The PDK used here is ASAP7 with modified .lib files: the timing, capacitance and power values were changed, while the .lef, .gds and wire RC files are unchanged. All results below are for the modified .lib, and differ from what the original PDK gives.

--- src/rtl/int_mul_unit.sv ---
// Iterative RV32M multiply unit (MUL/MULH/MULHSU/MULHU) publishing to the CDB.
// Optional `MUL_EARLY_OUT_EN skips the shift-add loop when an operand is zero.
module int_mul_unit #(
   parameter int TAG_W = 6
) (
   input  logic             clk,
   input  logic             rst,
   input  logic             issue_valid,
   input  logic [31:0]      rs1_data,
   input  logic [31:0]      rs2_data,
   input  logic [TAG_W:0]   rd_token,
   input  logic [2:0]       funct3,
   output logic             ex_done,
   output logic             cdb_req,
   input  logic             cdb_grant,
   output logic             cdb_valid,
   output logic [TAG_W-1:0] cdb_tag,
   output logic [31:0]      cdb_data,
   output logic             busy
);

   typedef enum logic [1:0] {
      IDLE = 2'd0,
      CALC = 2'd1,
      FIX  = 2'd2,
      WB   = 2'd3
   } state_t;

   state_t           state_q, state_d;
   logic [5:0]       count_q, count_d;
   logic [63:0]      acc_q, acc_d;
   logic [63:0]      mcand_q, mcand_d;
   logic [31:0]      mplier_q, mplier_d;
   logic [2:0]       funct3_q, funct3_d;
   logic [TAG_W-1:0] tag_q, tag_d;
   logic             tokValid_q, tokValid_d;
   logic             signA_q, signA_d;
   logic             signB_q, signB_d;
   logic             exDone_q, exDone_d;
   logic [TAG_W-1:0] cdbTag_q, cdbTag_d;
   logic [31:0]      cdbData_q, cdbData_d;

   logic             signA, signB;
   logic [31:0]      magA, magB;
   logic             zeroOperand;
   logic [63:0]      fixProduct;

   // Only MULH treats rs2 as signed; MULH and MULHSU treat rs1 as signed.
   assign signA = rs1_data[31] & ((funct3 == 3'b001) | (funct3 == 3'b010));
   assign signB = rs2_data[31] & (funct3 == 3'b001);
   assign magA  = signA ? (~rs1_data + 32'd1) : rs1_data;
   assign magB  = signB ? (~rs2_data + 32'd1) : rs2_data;

`ifdef MUL_EARLY_OUT_EN
   assign zeroOperand = (rs1_data == 32'h0) | (rs2_data == 32'h0);
`else
   assign zeroOperand = 1'b0;
`endif

   assign fixProduct = (signA_q ^ signB_q) ? (~acc_q + 64'd1) : acc_q;

   always_comb begin
      state_d    = state_q;
      count_d    = count_q;
      acc_d      = acc_q;
      mcand_d    = mcand_q;
      mplier_d   = mplier_q;
      funct3_d   = funct3_q;
      tag_d      = tag_q;
      tokValid_d = tokValid_q;
      signA_d    = signA_q;
      signB_d    = signB_q;
      exDone_d   = 1'b0;
      cdbTag_d   = cdbTag_q;
      cdbData_d  = cdbData_q;

      case (state_q)
         IDLE: begin
            if (issue_valid) begin
               funct3_d   = funct3;
               tag_d      = rd_token[TAG_W-1:0];
               tokValid_d = rd_token[TAG_W];
               signA_d    = signA;
               signB_d    = signB;
               mcand_d    = {32'h0, magA};
               mplier_d   = magB;
               acc_d      = 64'h0;
               count_d    = 6'd0;
               exDone_d   = 1'b1;
               state_d    = zeroOperand ? FIX : CALC;
            end
         end
         CALC: begin
            if (mplier_q[0]) begin
               acc_d = acc_q + mcand_q;
            end
            mcand_d  = {mcand_q[62:0], 1'b0};
            mplier_d = {1'b0, mplier_q[31:1]};
            count_d  = count_q + 6'd1;
            if (count_q == 6'd31) begin
               count_d = 6'd0;
               state_d = FIX;
            end
         end
         FIX: begin
            // Non-multiply encodings (funct3[2] set) always publish zero.
            if (funct3_q[2]) begin
               cdbData_d = 32'h0;
            end else if (funct3_q[1:0] == 2'b00) begin
               cdbData_d = fixProduct[31:0];
            end else begin
               cdbData_d = fixProduct[63:32];
            end
            cdbTag_d = tag_q;
            state_d  = tokValid_q ? WB : IDLE;
         end
         WB: begin
            if (cdb_grant) begin
               state_d = IDLE;
            end
         end
         default: begin
            state_d = IDLE;
         end
      endcase
   end

   always_ff @(posedge clk or negedge rst) begin
      if (!rst) begin
         state_q    <= IDLE;
         count_q    <= 6'd0;
         acc_q      <= 64'h0;
         mcand_q    <= 64'h0;
         mplier_q   <= 32'h0;
         funct3_q   <= 3'b000;
         tag_q      <= '0;
         tokValid_q <= 1'b0;
         signA_q    <= 1'b0;
         signB_q    <= 1'b0;
         exDone_q   <= 1'b0;
         cdbTag_q   <= '0;
         cdbData_q  <= 32'h0;
      end else begin
         state_q    <= state_d;
         count_q    <= count_d;
         acc_q      <= acc_d;
         mcand_q    <= mcand_d;
         mplier_q   <= mplier_d;
         funct3_q   <= funct3_d;
         tag_q      <= tag_d;
         tokValid_q <= tokValid_d;
         signA_q    <= signA_d;
         signB_q    <= signB_d;
         exDone_q   <= exDone_d;
         cdbTag_q   <= cdbTag_d;
         cdbData_q  <= cdbData_d;
      end
   end

   assign ex_done   = exDone_q;
   assign cdb_req   = (state_q == WB);
   assign cdb_valid = (state_q == WB) & cdb_grant;
   assign cdb_tag   = cdbTag_q;
   assign cdb_data  = cdbData_q;
   assign busy      = (state_q != IDLE);

endmodule

--- config.mk ---
export PLATFORM = asap7
export DESIGN_NAME = int_mul_unit
export DESIGN_NICKNAME = d
export VERILOG_FILES = /design/src/rtl/int_mul_unit.sv
export SDC_FILE = /design/constraint.sdc
export NUM_CORES = 1
export LEC_CHECK = 0
export ABC_CLOCK_PERIOD_IN_PS = 790
export BUFFER_PORTS_ARGS = -buffer_cell BUFx2_ASAP7_75t_R
export CORE_MARGIN = 1
export CORE_UTILIZATION = 59
export CORNER = WC
export CTS_BUF_LIST = BUFx16f_ASAP7_75t_R
export CTS_CLUSTER_DIAMETER = 15
export DETAILED_ROUTE_END_ITERATION = 8
export PLACE_DENSITY = 0.89
export SKIP_CTS_REPAIR_TIMING = 1
export SLEW_MARGIN = 10
export SYNTH_ARGS = -nofsm -noshare
export SYNTH_HDL_FRONTEND = slang
export SYNTH_SLANG_ARGS = --single-unit
export WC_NLDM_LIB_FILES = /design/modified/asap7sc7p5t_AO_RVT_SS_nldm_211120.lib /design/modified/asap7sc7p5t_INVBUF_RVT_SS_nldm_220122.lib /design/modified/asap7sc7p5t_OA_RVT_SS_nldm_211120.lib /design/modified/asap7sc7p5t_SIMPLE_RVT_SS_nldm_211120.lib /design/modified/asap7sc7p5t_SEQ_RVT_SS_nldm_220123.lib
--- constraint.sdc ---
# times in ps, capacitances in fF
create_clock -name clk -period 790 [get_ports clk]
set_clock_uncertainty 10 [all_clocks]
set_input_delay 118.5 -clock clk [delete_from_list [all_inputs] [get_ports clk]]
set_output_delay 118.5 -clock clk [all_outputs]
set_load 5 [all_outputs]
--- asap7_excerpts/config.mk ---
# Excerpt of asap7/config.mk
# The design's config.mk overrides what is set with ?=.
export DONT_USE_CELLS          = *x1p*_ASAP7* *xp*_ASAP7*
export DONT_USE_CELLS          += SDF* ICG*
export MIN_ROUTING_LAYER       ?= M2
export MIN_CLK_ROUTING_LAYER   ?= M4
export MAX_ROUTING_LAYER       ?= M7
--- asap7_excerpts/tech.lef ---
# Excerpt of asap7/lef/asap7_tech_1x_201209.lef
LAYER M2
  TYPE ROUTING ;
  DIRECTION HORIZONTAL ;
  WIDTH 0.018 ;
  PITCH 0.045 0.036 ;
END M2
LAYER M3
  TYPE ROUTING ;
  DIRECTION VERTICAL ;
  PITCH 0.036 ;
  WIDTH 0.018 ;
END M3
LAYER M4
  TYPE ROUTING ;
  DIRECTION HORIZONTAL ;
  PITCH 0.048 ;
  WIDTH 0.024 ;
END M4
LAYER M5
  TYPE ROUTING ;
  DIRECTION VERTICAL ;
  PITCH 0.048 ;
  WIDTH 0.024 ;
END M5
LAYER M6
  TYPE ROUTING ;
  DIRECTION HORIZONTAL ;
  PITCH 0.064 ;
  WIDTH 0.032 ;
END M6
LAYER M7
  TYPE ROUTING ;
  DIRECTION VERTICAL ;
  PITCH 0.064 ;
  WIDTH 0.032 ;
  TYPE ROUTING ;
  DIRECTION VERTICAL ;
END M7
# Excerpt of asap7/lef/asap7sc7p5t_28_R_1x_220121a.lef
SITE asap7sc7p5t
  CLASS CORE ;
  SIZE 0.054 BY 0.270 ;
END asap7sc7p5t
--- asap7_excerpts/setRC.tcl ---
# Excerpt of asap7/setRC.tcl
# Resistance in kohm and capacitance in fF, per um of wire. Final timing uses extracted values instead.
set_layer_rc -layer M2 -resistance 4.62311E-02 -capacitance 1.84542E-01
set_layer_rc -layer M3 -resistance 3.63251E-02 -capacitance 1.53955E-01
set_layer_rc -layer M4 -resistance 2.03083E-02 -capacitance 1.89434E-01
set_layer_rc -layer M5 -resistance 1.93005E-02 -capacitance 1.71593E-01
set_layer_rc -layer M6 -resistance 1.18619E-02 -capacitance 1.76146E-01
set_layer_rc -layer M7 -resistance 1.25311E-02 -capacitance 1.47030E-01
set_wire_rc -signal -resistance 3.23151E-02 -capacitance 1.73323E-01
set_wire_rc -clock -resistance 5.13971E-02 -capacitance 1.44549E-01
--- asap7_excerpts/modified/cells.lib ---
/* Modified .lib (not the original ASAP7 values) */
/* Excerpt of the modified library that the flow read. Cells: for some kinds of gate, the type with
   the most instances after synthesis of the first run. It also covers part of the worst setup path
   after synthesis of the first run. Delay tables are given for some arcs of that path, cut to the
   rows and columns near its slews and loads. Where several tables fit an arc's edges, the slowest
   sets its delay; tables that set no delay on this path are left out. The other tables are samples,
   cut to their first index points. Units and nominal conditions, the same in each file, are given
   once. Everything else is left out. */
/* /design/modified/asap7sc7p5t_AO_RVT_SS_nldm_211120.lib (modified) */
library (asap7sc7p5t_AO_RVT_SS_nldm_211120) {
  delay_model : table_lookup;
  capacitive_load_unit (1,ff);
  leakage_power_unit : "1pW";
  time_unit : "1ps";
  voltage_unit : "1V";
  nom_voltage : 0.63;
  lu_table_template (delay_template_7x7_x1) {
    variable_1 : input_net_transition;
    variable_2 : total_output_net_capacitance;
  }
  power_lut_template (power_template_7x7_x1) {
    variable_1 : input_transition_time;
    variable_2 : total_output_net_capacitance;
  }
  cell (AO21x1_ASAP7_75t_R) {
    area : 0.08748;
    leakage_power () {
      value : 2696.51;
    }
    pin (Y) {
      direction : output;
      function : "(A1 * A2) + (B)";
      timing () {
        related_pin : "A1";
        timing_sense : positive_unate;
        timing_type : combinational;
        cell_rise (delay_template_7x7_x1) {
          index_1 ("20, 40");
          index_2 ("0.72, 1.44, 2.88");
          values ( \
            "34.1385, 40.417, 52.0559", \
            "39.4067, 45.7639, 57.4575" \
          );
        }
      }
      internal_power () {
        related_pin : "B";
        when : "(!A1 * !A2)";
        rise_power (power_template_7x7_x1) {
          index_1 ("5, 10");
          index_2 ("0.72, 1.44");
          values ( \
            "0.078439, 0.0810122", \
            "0.0761669, 0.0788396" \
          );
        }
      }
    }
    pin (A1) {
      direction : input;
      capacitance : 0.545376;
      rise_capacitance : 0.545376;
      fall_capacitance : 0.537484;
    }
    pin (A2) {
      direction : input;
      capacitance : 0.559947;
      rise_capacitance : 0.559695;
      fall_capacitance : 0.559947;
    }
    pin (B) {
      direction : input;
      capacitance : 0.560889;
      rise_capacitance : 0.556861;
      fall_capacitance : 0.560889;
    }
  }
}
/* /design/modified/asap7sc7p5t_INVBUF_RVT_SS_nldm_220122.lib (modified) */
library (asap7sc7p5t_INVBUF_RVT_SS_nldm_211120) {
  lu_table_template (delay_template_7x7_x1) {
    variable_1 : input_net_transition;
    variable_2 : total_output_net_capacitance;
  }
  cell (BUFx2_ASAP7_75t_R) {
    area : 0.0729;
    leakage_power () {
      value : 1697.31;
    }
    pin (Y) {
      direction : output;
      function : "A";
      timing () {
        related_pin : "A";
        timing_sense : positive_unate;
        timing_type : combinational;
        cell_rise (delay_template_7x7_x1) {
          index_1 ("5, 10, 20");
          index_2 ("1.44, 2.88");
          values ( \
            "20.2579, 24.655", \
            "21.8325, 26.2492", \
            "24.8145, 29.1914" \
          );
        }
      }
    }
    pin (A) {
      direction : input;
      capacitance : 0.5065;
      rise_capacitance : 0.5065;
      fall_capacitance : 0.506375;
    }
  }
  cell (INVx1_ASAP7_75t_R) {
    area : 0.04374;
    leakage_power () {
      value : 707.158;
    }
    pin (Y) {
      direction : output;
      function : "!A";
      timing () {
        related_pin : "A";
        timing_sense : negative_unate;
        timing_type : combinational;
        cell_rise (delay_template_7x7_x1) {
          index_1 ("40, 80, 160");
          index_2 ("1.44, 2.88, 5.76");
          values ( \
            "26.2897, 36.1677, 54.2399", \
            "35.2815, 48.9255, 69.1277", \
            "46.9038, 65.9683, 94.2964" \
          );
        }
      }
    }
    pin (A) {
      direction : input;
      capacitance : 0.555615;
      rise_capacitance : 0.555615;
      fall_capacitance : 0.554988;
    }
  }
}
/* /design/modified/asap7sc7p5t_OA_RVT_SS_nldm_211120.lib (modified) */
library (asap7sc7p5t_OA_RVT_SS_nldm_211120) {
  lu_table_template (delay_template_7x7_x1) {
    variable_1 : input_net_transition;
    variable_2 : total_output_net_capacitance;
  }
  cell (OA211x2_ASAP7_75t_R) {
    area : 0.11664;
    pin (Y) {
      direction : output;
      function : "(A1 * B * C) + (A2 * B * C)";
      timing () {
        related_pin : "B";
        timing_sense : positive_unate;
        timing_type : combinational;
        when : "(A1 * A2 * C)";
        cell_fall (delay_template_7x7_x1) {
          index_1 ("40, 80");
          index_2 ("1.44, 2.88, 5.76");
          values ( \
            "51.6767, 56.6515, 64.5029", \
            "63.8378, 68.6811, 76.4914" \
          );
        }
      }
    }
    pin (A1) {
      direction : input;
      capacitance : 0.434417;
      rise_capacitance : 0.432052;
      fall_capacitance : 0.434417;
    }
    pin (A2) {
      direction : input;
      capacitance : 0.462147;
      rise_capacitance : 0.462147;
      fall_capacitance : 0.461715;
    }
    pin (B) {
      direction : input;
      capacitance : 0.350344;
      rise_capacitance : 0.350344;
      fall_capacitance : 0.345538;
    }
    pin (C) {
      direction : input;
      capacitance : 0.36015;
      rise_capacitance : 0.36015;
      fall_capacitance : 0.353538;
    }
  }
  cell (OA21x2_ASAP7_75t_R) {
    area : 0.10206;
    leakage_power () {
      value : 2645.42;
    }
    pin (Y) {
      direction : output;
      function : "(A1 * B) + (A2 * B)";
      timing () {
        related_pin : "A1";
        timing_sense : positive_unate;
        timing_type : combinational;
        cell_rise (delay_template_7x7_x1) {
          index_1 ("5, 10, 20");
          index_2 ("2.88, 5.76");
          values ( \
            "28.7996, 36.9013", \
            "30.0309, 38.1352", \
            "32.7706, 40.881" \
          );
        }
      }
    }
    pin (A1) {
      direction : input;
      capacitance : 0.492485;
      rise_capacitance : 0.487998;
      fall_capacitance : 0.492485;
    }
    pin (A2) {
      direction : input;
      capacitance : 0.521207;
      rise_capacitance : 0.521207;
      fall_capacitance : 0.520459;
    }
    pin (B) {
      direction : input;
      capacitance : 0.510344;
      rise_capacitance : 0.510344;
      fall_capacitance : 0.504525;
    }
  }
}
/* /design/modified/asap7sc7p5t_SIMPLE_RVT_SS_nldm_211120.lib (modified) */
library (asap7sc7p5t_SIMPLE_RVT_SS_nldm_211120) {
  lu_table_template (delay_template_7x7_x1) {
    variable_1 : input_net_transition;
    variable_2 : total_output_net_capacitance;
  }
  power_lut_template (power_template_7x7_x1) {
    variable_1 : input_transition_time;
    variable_2 : total_output_net_capacitance;
  }
  cell (AND2x2_ASAP7_75t_R) {
    area : 0.08748;
    leakage_power () {
      value : 3658.71;
    }
    pin (Y) {
      direction : output;
      function : "(A * B)";
      timing () {
        related_pin : "A";
        timing_sense : positive_unate;
        timing_type : combinational;
        cell_rise (delay_template_7x7_x1) {
          index_1 ("5, 10");
          index_2 ("1.44, 2.88");
          values ( \
            "20.3988, 24.4889", \
            "21.4267, 25.5149" \
          );
        }
      }
    }
    pin (A) {
      direction : input;
      capacitance : 0.366947;
      rise_capacitance : 0.366947;
      fall_capacitance : 0.358466;
    }
    pin (B) {
      direction : input;
      capacitance : 0.402118;
      rise_capacitance : 0.401708;
      fall_capacitance : 0.402118;
    }
  }
  cell (FAx1_ASAP7_75t_R) {
    area : 0.20412;
    pin (CON) {
      direction : output;
      function : "(!A * !B) + (!A * !CI) + (!B * !CI)";
      timing () {
        related_pin : "A";
        timing_sense : negative_unate;
        timing_type : combinational;
        when : "(!B * CI)";
        cell_fall (delay_template_7x7_x1) {
          index_1 ("40, 80");
          index_2 ("1.44, 2.88, 5.76");
          values ( \
            "38.0473, 51.1039, 76.9987", \
            "47.5431, 61.8986, 88.0432" \
          );
        }
      }
    }
    pin (SN) {
      direction : output;
      function : "(A * B * !CI) + (A * !B * CI) + (!A * B * CI) + (!A * !B * !CI)";
    }
    pin (A) {
      direction : input;
      capacitance : 1.41239;
      rise_capacitance : 1.41239;
      fall_capacitance : 1.40962;
    }
    pin (B) {
      direction : input;
      capacitance : 1.54541;
      rise_capacitance : 1.54455;
      fall_capacitance : 1.54541;
    }
    pin (CI) {
      direction : input;
      capacitance : 1.17272;
      rise_capacitance : 1.16886;
      fall_capacitance : 1.17272;
    }
  }
  cell (MAJx2_ASAP7_75t_R) {
    area : 0.13122;
    leakage_power () {
      value : 2475.4;
    }
    pin (Y) {
      direction : output;
      function : "(A * B) + (A * C) + (B * C)";
    }
    pin (A) {
      direction : input;
      capacitance : 0.466939;
      rise_capacitance : 0.466699;
      fall_capacitance : 0.466939;
    }
    pin (B) {
      direction : input;
      capacitance : 0.878833;
      rise_capacitance : 0.871777;
      fall_capacitance : 0.878833;
    }
    pin (C) {
      direction : input;
      capacitance : 0.741402;
      rise_capacitance : 0.741402;
      fall_capacitance : 0.739968;
    }
  }
  cell (NAND2x1_ASAP7_75t_R) {
    area : 0.08748;
    leakage_power () {
      value : 1254.48;
    }
    pin (Y) {
      direction : output;
      function : "(!A) + (!B)";
      timing () {
        related_pin : "A";
        timing_sense : negative_unate;
        timing_type : combinational;
        cell_rise (delay_template_7x7_x1) {
          index_1 ("5, 10");
          index_2 ("0.72, 1.44");
          values ( \
            "14.0395, 18.4912", \
            "15.5816, 20.0715" \
          );
        }
      }
    }
    pin (A) {
      direction : input;
      capacitance : 0.675176;
      rise_capacitance : 0.675176;
      fall_capacitance : 0.651467;
    }
    pin (B) {
      direction : input;
      capacitance : 0.674844;
      rise_capacitance : 0.674777;
      fall_capacitance : 0.674844;
    }
  }
  cell (NOR2x1_ASAP7_75t_R) {
    area : 0.08748;
    leakage_power () {
      value : 1501.31;
    }
    pin (Y) {
      direction : output;
      function : "(!A * !B)";
      timing () {
        related_pin : "A";
        timing_sense : negative_unate;
        timing_type : combinational;
        cell_rise (delay_template_7x7_x1) {
          index_1 ("5, 10");
          index_2 ("0.72, 1.44");
          values ( \
            "11.2952, 15.0618", \
            "12.6172, 16.4117" \
          );
        }
      }
    }
    pin (A) {
      direction : input;
      capacitance : 0.977813;
      rise_capacitance : 0.949616;
      fall_capacitance : 0.977813;
    }
    pin (B) {
      direction : input;
      capacitance : 0.99388;
      rise_capacitance : 0.99388;
      fall_capacitance : 0.992088;
    }
  }
  cell (OR3x1_ASAP7_75t_R) {
    area : 0.08748;
    leakage_power () {
      value : 1886.73;
    }
    pin (Y) {
      direction : output;
      function : "(A) + (B) + (C)";
    }
    pin (A) {
      direction : input;
      capacitance : 0.58213;
      rise_capacitance : 0.58213;
      fall_capacitance : 0.581345;
    }
    pin (B) {
      direction : input;
      capacitance : 0.541557;
      rise_capacitance : 0.534568;
      fall_capacitance : 0.541557;
    }
    pin (C) {
      direction : input;
      capacitance : 0.542109;
      rise_capacitance : 0.532639;
      fall_capacitance : 0.542109;
    }
  }
  cell (OR5x1_ASAP7_75t_R) {
    area : 0.11664;
    pin (Y) {
      direction : output;
      function : "(A) + (B) + (C) + (D) + (E)";
      timing () {
        related_pin : "C";
        timing_sense : positive_unate;
        timing_type : combinational;
        cell_fall (delay_template_7x7_x1) {
          index_1 ("10, 20, 40");
          index_2 ("1.44, 2.88");
          values ( \
            "59.5335, 68.3854", \
            "60.9837, 69.8091", \
            "63.6739, 72.5058" \
          );
        }
      }
    }
    pin (A) {
      direction : input;
      capacitance : 0.512041;
      rise_capacitance : 0.512041;
      fall_capacitance : 0.509835;
    }
    pin (B) {
      direction : input;
      capacitance : 0.460823;
      rise_capacitance : 0.454213;
      fall_capacitance : 0.460823;
    }
    pin (C) {
      direction : input;
      capacitance : 0.459186;
      rise_capacitance : 0.450581;
      fall_capacitance : 0.459186;
    }
    pin (D) {
      direction : input;
      capacitance : 0.460542;
      rise_capacitance : 0.450407;
      fall_capacitance : 0.460542;
    }
    pin (E) {
      direction : input;
      capacitance : 0.49997;
      rise_capacitance : 0.488786;
      fall_capacitance : 0.49997;
    }
  }
  cell (TIEHIx1_ASAP7_75t_R) {
    area : 0.04374;
    leakage_power () {
      value : 1.72664;
    }
    pin (H) {
      direction : output;
      function : "1";
    }
  }
  cell (XNOR2x2_ASAP7_75t_R) {
    area : 0.16038;
    leakage_power () {
      value : 3312.76;
    }
    pin (Y) {
      direction : output;
      function : "(A * B) + (!A * !B)";
      timing () {
        related_pin : "A";
        timing_sense : positive_unate;
        timing_type : combinational;
        when : "B";
        cell_rise (delay_template_7x7_x1) {
          index_1 ("5, 10");
          index_2 ("1.44, 2.88, 5.76");
          values ( \
            "24.1694, 28.6299, 36.3368", \
            "25.1725, 29.6345, 37.3422" \
          );
        }
      }
      internal_power () {
        related_pin : "B";
        when : "!A";
        rise_power (power_template_7x7_x1) {
          index_1 ("5, 10");
          index_2 ("1.44, 2.88");
          values ( \
            "0.413701, 0.419603", \
            "0.409915, 0.415693" \
          );
        }
      }
    }
    pin (A) {
      direction : input;
      capacitance : 0.667621;
      rise_capacitance : 0.667019;
      fall_capacitance : 0.667621;
    }
    pin (B) {
      direction : input;
      capacitance : 0.635505;
      rise_capacitance : 0.635505;
      fall_capacitance : 0.5725;
    }
  }
}
/* /design/modified/asap7sc7p5t_SEQ_RVT_SS_nldm_220123.lib (modified) */
library (asap7sc7p5t_SEQ_RVT_SS_nldm_220123) {
  lu_table_template (delay_template_7x7) {
    variable_1 : input_net_transition;
    variable_2 : total_output_net_capacitance;
  }
  power_lut_template (passive_power_template_7x1) {
    variable_1 : input_transition_time;
  }
  cell (DFFASRHQNx1_ASAP7_75t_R) {
    area : 0.37908;
    leakage_power () {
      value : 4925.4;
    }
    pin (QN) {
      direction : output;
      function : "IQN";
      timing () {
        related_pin : "CLK";
        timing_sense : non_unate;
        timing_type : rising_edge;
        cell_fall (delay_template_7x7) {
          index_1 ("5, 10, 20");
          index_2 ("2.88, 5.76, 11.52");
          values ( \
            "134.023, 160.533, 202.672", \
            "136.417, 162.909, 205.095", \
            "141.169, 167.672, 209.831" \
          );
        }
      }
    }
    pin (CLK) {
      direction : input;
      capacitance : 0.377564;
      rise_capacitance : 0.377564;
      fall_capacitance : 0.377055;
      internal_power () {
        when : "(!D * !RESETN * !SETN * !QN)";
        rise_power (passive_power_template_7x1) {
          index_1 ("5, 10");
          values ( \
            "0.18255, 0.181199" \
          );
        }
      }
    }
    pin (D) {
      direction : input;
      capacitance : 0.459196;
      rise_capacitance : 0.459196;
      fall_capacitance : 0.453873;
    }
    pin (RESETN) {
      direction : input;
      capacitance : 0.612502;
      rise_capacitance : 0.612502;
      fall_capacitance : 0.609927;
    }
    pin (SETN) {
      direction : input;
      capacitance : 0.892977;
      rise_capacitance : 0.892977;
      fall_capacitance : 0.892533;
    }
    ff (IQN,IQNN) {
      clear : "!SETN";
      clocked_on : "CLK";
      next_state : "!D";
      preset : "!RESETN";
    }
  }
}
# results with the modified .lib
Yosys cells after proc, flatten, opt, wreduce, memory -nomap -nowiden
Index checks and enable logic that the tools add are counted.

operators by class
  add/sub/neg operators = 5
  $mul = 0
  divide/modulo/power cells = 0
  $lt $le $gt $ge = 0
  eq/ne operators = 10
  shift-type cells = 0
  mux-type cells = 22
  bitwise operators = 8
  reduce and logical (&&, ||, !) cells = 8

operators by type and width
  operator                 count
  $mux W64                 4
  $pmux W64 S2             2
  $mux W32                 5
  $add A32 B1 Y32 const B  2
  $add A64 B1 Y64 const B  1
  $add A64 B64 Y64         1
  $not A32 Y32             2
  $not A64 Y64             1
  $pmux W32 S2             1
  $mux W6                  2
  $pmux W6 S2              1
  $mux W2                  4
  $pmux W2 S4              1
  $add A6 B1 Y6 const B    1
  $eq A6 B5 Y1 const B     1
  $ne A2 B2 Y1 const B     3
  $reduce_and A3 Y1        2
  $eq A2 B2 Y1 const B     2
  $logic_not A2 Y1         2
  $reduce_and A2 Y1        2
  $reduce_bool A2 Y1       2
  $and A1 B1 Y1            3
  $eq A3 B1 Y1 const B     1
  $eq A3 B2 Y1 const B     1
  other kinds (5)          6

word-level totals
  register bits = 219
  latch bits = 0
  memory bits (writable) = 0
  bits in read-only memories = 0
  bits of input ports = 78
  output and inout bits = 42
  logic and storage cells = 66
  memories = 0

Longest topological paths before layout
Gate-level depths: netlist of the first run.

  word-level depth = 6
  mapped depth = 12
  gate-level depth less buffers = 11

Worst setup path before layout of the first run
OpenSTA, ideal clock, no wires.

  kind = reg-to-reg
  start point = reg acc_q[1]
  end point = reg acc_q[62]
  setup time = 52.5 ps
  data arrival time = 592.2 ps
  data required time = 727.5 ps
  slack = 135.3 ps
  stages on the path, launching flop included = 12
  path buffers = 0
  period minus slack after synthesis = 654.7 ps
  cells stage by stage = DFFASRHQNx1 INVx1 FAx1 OA211x2 OR5x1 AOI211x1 OA21x2 OA21x2 AO21x1 AOI211x1 OA31x2 OAI22x1

between the ends
  word-level cells in the longest chain between the ends = 3

ends and longest elaborated chain
  what                      line  source
  start: declaration        31    logic [63:0] acc_q, acc_d;
  start signal: assignment  132   acc_q <= 64'h0;
  start signal: assignment  146   acc_q <= acc_d;
  $add A64 B64 Y64          95    acc_d = acc_q + mcand_q;
  $mux W64                  94    if (mplier_q[0]) begin
  $pmux W64 S2              77    case (state_q)

Every way passes these cells. The select of a mux whose other input is x is not followed.
A chain may end at the register's enable or synchronous reset.

Final worst setup path of the first run
  start point = reg acc_q[0]
  end point = reg acc_q[62]

Same word-level chain as after synthesis.

The excerpt's cells in the synthesized netlist of the first run
instances and area
  cell                           count  area of all instances (um^2)
  AO21x1                         257    22.482
  DFFASRHQNx1                    219    83.019
  BUFx2                          170    12.393
  XNOR2x2                        161    25.821
  OA21x2                         160    16.330
  AND2x2                         116    10.148
  INVx1                          112    4.899
  NAND2x1                        108    9.448
  NOR2x1                         67     5.861
  OR3x1                          56     4.899
  OA211x2                        34     3.966
  MAJx2                          32     4.199
  OR5x1                          8      0.933
  FAx1                           1      0.204
  TIEHIx1                        1      0.044
  types not in the excerpt (37)  800    100.879
  total                          2302   305.524

Slew, load and delay along the worst setup path after synthesis of the first run
OpenSTA, ideal clock, no wires.

start of the path
  kind = reg-to-reg
  clock arrival at the launching flip-flop = 0.0 ps

arcs
  cell         pins       transitions   slew at the input (ps)  load (fF)  cell delay (ps)  arrival at the output (ps)
  DFFASRHQNx1  CLK to QN  rise to fall  0.0                     4.00       141.9            141.9
  INVx1        A to Y     fall to rise  91.0                    2.08       43.3             185.2
  FAx1         A to CON   rise to fall  52.5                    1.75       43.9             229.1
  OA211x2      B to Y     fall to fall  57.0                    1.00       55.3             284.5
  OR5x1        C to Y     fall to fall  17.8                    1.57       61.5             345.9
  AOI211x1     A2 to Y    fall to rise  28.1                    1.52       39.3             385.2
  OA21x2       A2 to Y    rise to rise  56.5                    0.98       34.3             419.5
  OA21x2       A1 to Y    rise to rise  13.7                    3.01       31.4             450.9
  AO21x1       A1 to Y    rise to rise  23.9                    1.44       41.4             492.4
  AOI211x1     A1 to Y    rise to fall  32.9                    1.95       46.5             538.9
  OA31x2       A3 to Y    fall to fall  65.8                    0.86       38.7             577.6
  OAI22x1      B1 to Y    fall to rise  14.2                    0.46       14.6             592.2

end of the path
  data arrival time = 592.2 ps
  data required time = 727.5 ps
  slack = 135.3 ps

# results with the modified .lib
==> results.toml, run 1 <==
[outcome]
outcome = "finished with violations"
failed_checks = "slew limit"

[route]
routed_wl_um = 7400
wl_m3_um = 3740
drc_errors = 0
first_pass_iters = 4
vias = 24005
wl_per_cell_um = 2.72
drtIter0Drc = 592
drt-m2-wl_um = 2250
ant_nets = 0
vias_per_cell = 8.84
wl_m4_um = 1200

[floorplan]
pin_count = 120
die_w_um = 24.8
initial_utilization = 0.601
die_h_um = 24.8
core_um2 = 508
rows = 83
dieArea_um2 = 613

[logic_synthesis]
ys_seq_elements = 219
synthTopCellsByArea = "DFFASRHQNx1 27%, XNOR2x2 8.5%, AO21x1 7.4%"
yosysMostFrequentCell = "AO21x1"
ys_seq_area_frac = 0.272
async_flop_share = 1.00
synthTopCellsByCount = "257 x AO21x1, 219 x DFFASRHQNx1, 170 x BUFx2"
netlist_instances = 2302
synth_flop_cell = "DFFASRHQNx1"
synth_cell_types = 52
synth_area_per_cell_um2 = 0.133
yosys_warnings = 1
syn-cell-area_um2 = 306
yosys.area.top_type = "DFFASRHQNx1"
synth.top_cell.area_share = 0.272

[clock_network]
clk_latency_ps = 82
clock-sinks = 219
cts_buffers = 15
htree_levels = 1
path_clk_slew_ps = 20
cts_buffer_depth = 3
tritoncts = "done"
clockRootBuffer = "BUFx16f"

[timing]
setup_viol = 0
max_freq_mhz = 1440
rsz0062_at_grt = "no"
worst_slew_pin_slew_ps = 348
slew_viol_final = 74
worst_hold_slack_ps = 12.0
finalCriticalPeriod_ps = 696
finalHoldViolCount = 0
slew_headroom = -0.0886
setup_tns_ps = 0
period_share = 0.881

[worst_setup_path]
end_kind = "register"
cp_data_required_time_ps = 811
critPathKind = "reg -> reg"
critical_path_peak_fanout = 7
reg2reg_to = "acc_q[62]"
ff2ff_path_depth = 11
critPathLaunchType = "register"
ff2ff_setup_slack_ps = 94
r2r_start = "acc_q[0]"
cp.arrival_ps = 718

[cells_and_area]
layout-drive-gt1-share = 0.375
diodes = 0
syn2layout_area_growth_pct = 6.94
stdcell_count = 2715
fin_nets = 2621
final_util = 0.643

[placed_design]
dp_hpwl_um = 5790
place_inst = 2689
gp_congestion = 0.714
portBuffers = 119

[global_route]
grt_pass1_vias = 21218
grt_pass1_wl_um = 11200
m2_usage = 0.319
overflow = 0
top_usage_layer = "M2"
gr-usage-m3 = 0.298
grt_max_degree = 110
grtUsagem4 = 0.0437
grt_use_total = 0.140

[power_and_ir_drop]
p_total_mw = 2.07
peakVddDrop_v = 0.00343
leakage_nw = 4400
powerDensity_nw_per_um2 = 6340

[run]
max-cap-violations = 0

[min_path]
min_path_type = "in -> async"
[cells in the final DEF, fill, tap and decap left out, types with 67 or more instances in the layout]
cell,n
AND3x1,84
INVx1,114
BUFx2,187
XOR2x2,97
DFFASRHQNx1,219
OA21x2,160
XNOR2x2,161
TIEHIx1,219
NAND2x1,108
AND4x1,92
AND2x2,116
NOR2x1,67
OAI21x1,138
AO21x1,257
[flip-flops by register name, indices dropped and copies added (netlist names)]
register,count
cdb_tag,6
cdb_data,32
signA_q,1
ex_done,1
mplier_q,32
tag_q,6
funct3_q,3
signB_q,1
state_q,2
tokValid_q,1
mcand_q,64
count_q,6
acc_q,64
[stage by stage]
stage	area, um^2	worst slack, ps
after floorplan	315	135
after global placement	320	121
after detailed placement	320	111
after CTS	326	106
after global routing	327	87.3
final	327	93.7
[per-layer routing]
metal	vias up	part of all wire
M7	-	0.00041
M6	2	0.00054
M5	10	0.026
M4	208	0.16
M3	2151	0.51
M2	13110	0.30
M1	8524	-
[worst max-delay path, cell delays in order (launching register included)]
cell and delay (ps):
DFFASRHQNx1 163, NOR2x1 29, FAx1 43, OA211x2 57, OR5x1 63, AOI211x1 50
OA21x2 40, OA21x2 36, AO21x1 46, AOI211x1 49, OA31x2 40, OAI22x1 16
[worst max path at each step]
stage | to | from | slack, ps | cells past startpoint
floorplan | acc_q[62] | acc_q[1] | 135 | 11
global placement | acc_q[62] | acc_q[0] | 121 | 11
detailed placement | acc_q[62] | acc_q[0] | 111 | 11
CTS | acc_q[62] | acc_q[0] | 106 | 11
global route | acc_q[62] | mcand_q[1] | 87 | 11
finish | acc_q[62] | acc_q[0] | 94 | 11
[cell families (layout without fill, tap and decap cells)]
group           after synthesis  in the layout  synth area share
fa+ha+maj                    33             33            0.0144
other cells                   1            219          0.000143
flops                       219            219             0.272
simple gates                666            666             0.206
compound gates              820            820             0.307
xor+xnor                    258            258             0.135
buf+inv                     305            334            0.0648
[report_power, final]
| group | total [mW] | switching, mW | internal (mW) |
|---|---|---|---|
| Clock | 0.223 | 0.0930 | 0.130 |
| Sequential | 0.451 | 0.143 | 0.308 |
| Combinational | 1.40 | 0.718 | 0.676 |
| Total | 2.07 | 0.954 | 1.11 |
[layout make-up]
cell class                 instances  area, um^2
timing repair buffer             198        15.3
sequential                       219        83.0
multi-input combinational       1777         203
tie                              219        9.58
fill                            2335         182
clock inverter                     8        1.33
tap                              166        4.84
clock buffer                      16        5.13
inverter                         112        4.91
Note: power is estimated with default switching activity, not from simulation.
==> run 2: changes to the inputs <==
--- a/config.mk
+++ b/config.mk
@@ -5,8 +5,9 @@
 export SDC_FILE = /design/constraint.sdc
 export NUM_CORES = 1
 export LEC_CHECK = 0
-export ABC_CLOCK_PERIOD_IN_PS = 790
+export ABC_CLOCK_PERIOD_IN_PS = 870
 export BUFFER_PORTS_ARGS = -buffer_cell BUFx2_ASAP7_75t_R
+export CORE_ASPECT_RATIO = 2
 export CORE_MARGIN = 1
 export CORE_UTILIZATION = 59
 export CORNER = WC
==> constraint.sdc (replaced) <==
# times in ps, capacitances in fF
create_clock -name clk -period 870 [get_ports clk]
set_clock_uncertainty 10 [all_clocks]
set_input_delay 130.5 -clock clk [delete_from_list [all_inputs] [get_ports clk]]
set_output_delay 130.5 -clock clk [all_outputs]
set_load 5 [all_outputs]
# results with the modified .lib
==> run 2 against run 1 <==
Effect of this change:
- first-iteration DRC count increased by 5.7%
- the run now ends clean
- critical path type unchanged
- sequential share of layout area is 0.12 points higher
- core utilization shrank 0.63 points
- combinational power down 10%
- clock-buffer cell count is 2 lower
- final cell count up 1.5%
- flip-flop and latch count did not move
==> results.toml, run 2 (same netlist as run 1, synthesis figures left out) <==
[worst_setup_path]
critical_path_peak_fanout = 12
critPathLaunchType = "register"
ff2ff_setup_slack_ps = 158
end_kind = "register"
cp.arrival_ps = 734
critPathKind = "reg -> reg"
cp_data_required_time_ps = 892

[cells_and_area]
final_common_cell = "AO21x1"
layout_common_cells = "257 x AO21x1, 219 x DFFASRHQNx1, 219 x TIEHIx1, 162 x BUFx2, 161 x XNOR2x2"
stdcell_count = 2755
fin_nets = 2593
reg_top3 = "acc_q x64, mcand_q x64"
layout-drive-gt1-share = 0.368
syn2layout_area_growth_pct = 6.46
diodes = 0

[route]
wl_m3_um = 4460
first_pass_iters = 5
drtIter0Drc = 626
drc_errors = 0
vias_per_cell = 8.66
wl_per_cell_um = 2.91
vias = 23855
ant_nets = 0
wl_m4_um = 696
routed_wl_um = 8010
drt-m2-wl_um = 1970

[global_route]
grt_use_total = 0.153
grt_max_degree = 112
overflow = 0
grt_pass1_wl_um = 11900
grt_pass1_vias = 22152

[timing]
rsz0062_at_grt = "no"
period_share = 0.819
finalHoldViolCount = 0
max_freq_mhz = 1400
slew_viol_final = 0
finalCriticalPeriod_ps = 712
slew_headroom = 0.0780
worst_slew_pin_slew_ps = 295
setup_viol = 0
setup_tns_ps = 0

[floorplan]
die_w_um = 18.1
rows = 118
pin_count = 120
core_um2 = 511
dieArea_um2 = 618
initial_utilization = 0.598
die_h_um = 34.2

[clock_network]
clk_latency_ps = 81
clock-sinks = 219
htree_levels = 1
cts_buffer_depth = 3
clockRootBuffer = "BUFx16f"
cts_buffers = 13
tritoncts = "done"
path_clk_slew_ps = 20

[power_and_ir_drop]
peakVddDrop_v = 0.00271
powerDensity_nw_per_um2 = 5730
leakage_nw = 4350
p_total_mw = 1.86

[placed_design]
gp_congestion = 0.724
place_inst = 2735
dp_hpwl_um = 6400
portBuffers = 119

[outcome]
outcome = "finished, final reports clean"

[run]
max-cap-violations = 0

[min_path]
min_path_type = "in -> async"
run 2: cell types whose count changed in the layout (fill, tap and decap cells not counted), sizes merged:
cell     previous run  this run
BUF               214       186
CKINVDC             3         1
run 2: metrics by stage:
stage	setup slack [ps]	hold slack (ps)	cell area, um^2	util
after floorplan	215	83.0	315	-
after global placement	179	86.2	320	0.626
after detailed placement	171	87.7	320	0.626
after CTS	168	51.0	325	0.637
after global routing	149	46.1	325	0.637
final	158	43.4	325	0.637
run 2: path summary, 6_finish.rpt:
path / from / to / cells past startpoint
min reg2reg: mplier_q[22] / mplier_q[22] / 1
max in group asynchronous: rst / mcand_q[36] / 2
min: rst / ex_done / 1
max reg2reg: acc_q[33] / acc_q[44] / 9
max: acc_q[33] / acc_q[44] / 9
min in group clk: rs1_data[30] / mcand_q[31] / 3
run 2: routing by layer:
metal  global-route usage  share of wire  vias up
M7                0.00853         0.0066        -
M6               0.000408        0.00037       12
M5                 0.0983           0.10       17
M4                 0.0216          0.087      398
M3                  0.360           0.56     1898
M2                  0.252           0.25    13064
M1                      -              -     8466
run 2: final cells by class:
| class | count | area (um^2) |
|---|---|---|
| Multi-Input combinational cell | 1777 | 203 |
| Fill cell | 2515 | 186 |
| Sequential cell | 219 | 83.0 |
| Timing Repair Buffer | 172 | 13.0 |
| Tie cell | 219 | 9.58 |
| Tap cell | 236 | 6.88 |
| Inverter | 112 | 4.91 |
| Clock buffer | 14 | 4.49 |
| Clock inverter | 6 | 0.700 |
run 2: report_power, final:
| group | total, mW | leakage, nW | internal, mW | switching, mW |
|---|---|---|---|---|
| registers | 0.422 | 564 | 0.279 | 0.143 |
| clock network | 0.183 | 96.7 | 0.103 | 0.0800 |
| logic | 1.26 | 3690 | 0.603 | 0.652 |
run 2: critical path, cell delays in order (launching register included):
cell         delay [ps]
DFFASRHQNx1         197
OA22x2               62
AO221x1              62
AOI22x1              36
AO21x1               80
AO221x1              72
AO21x1               38
XNOR2x2              43
OA211x2              40
AOI21x1              23
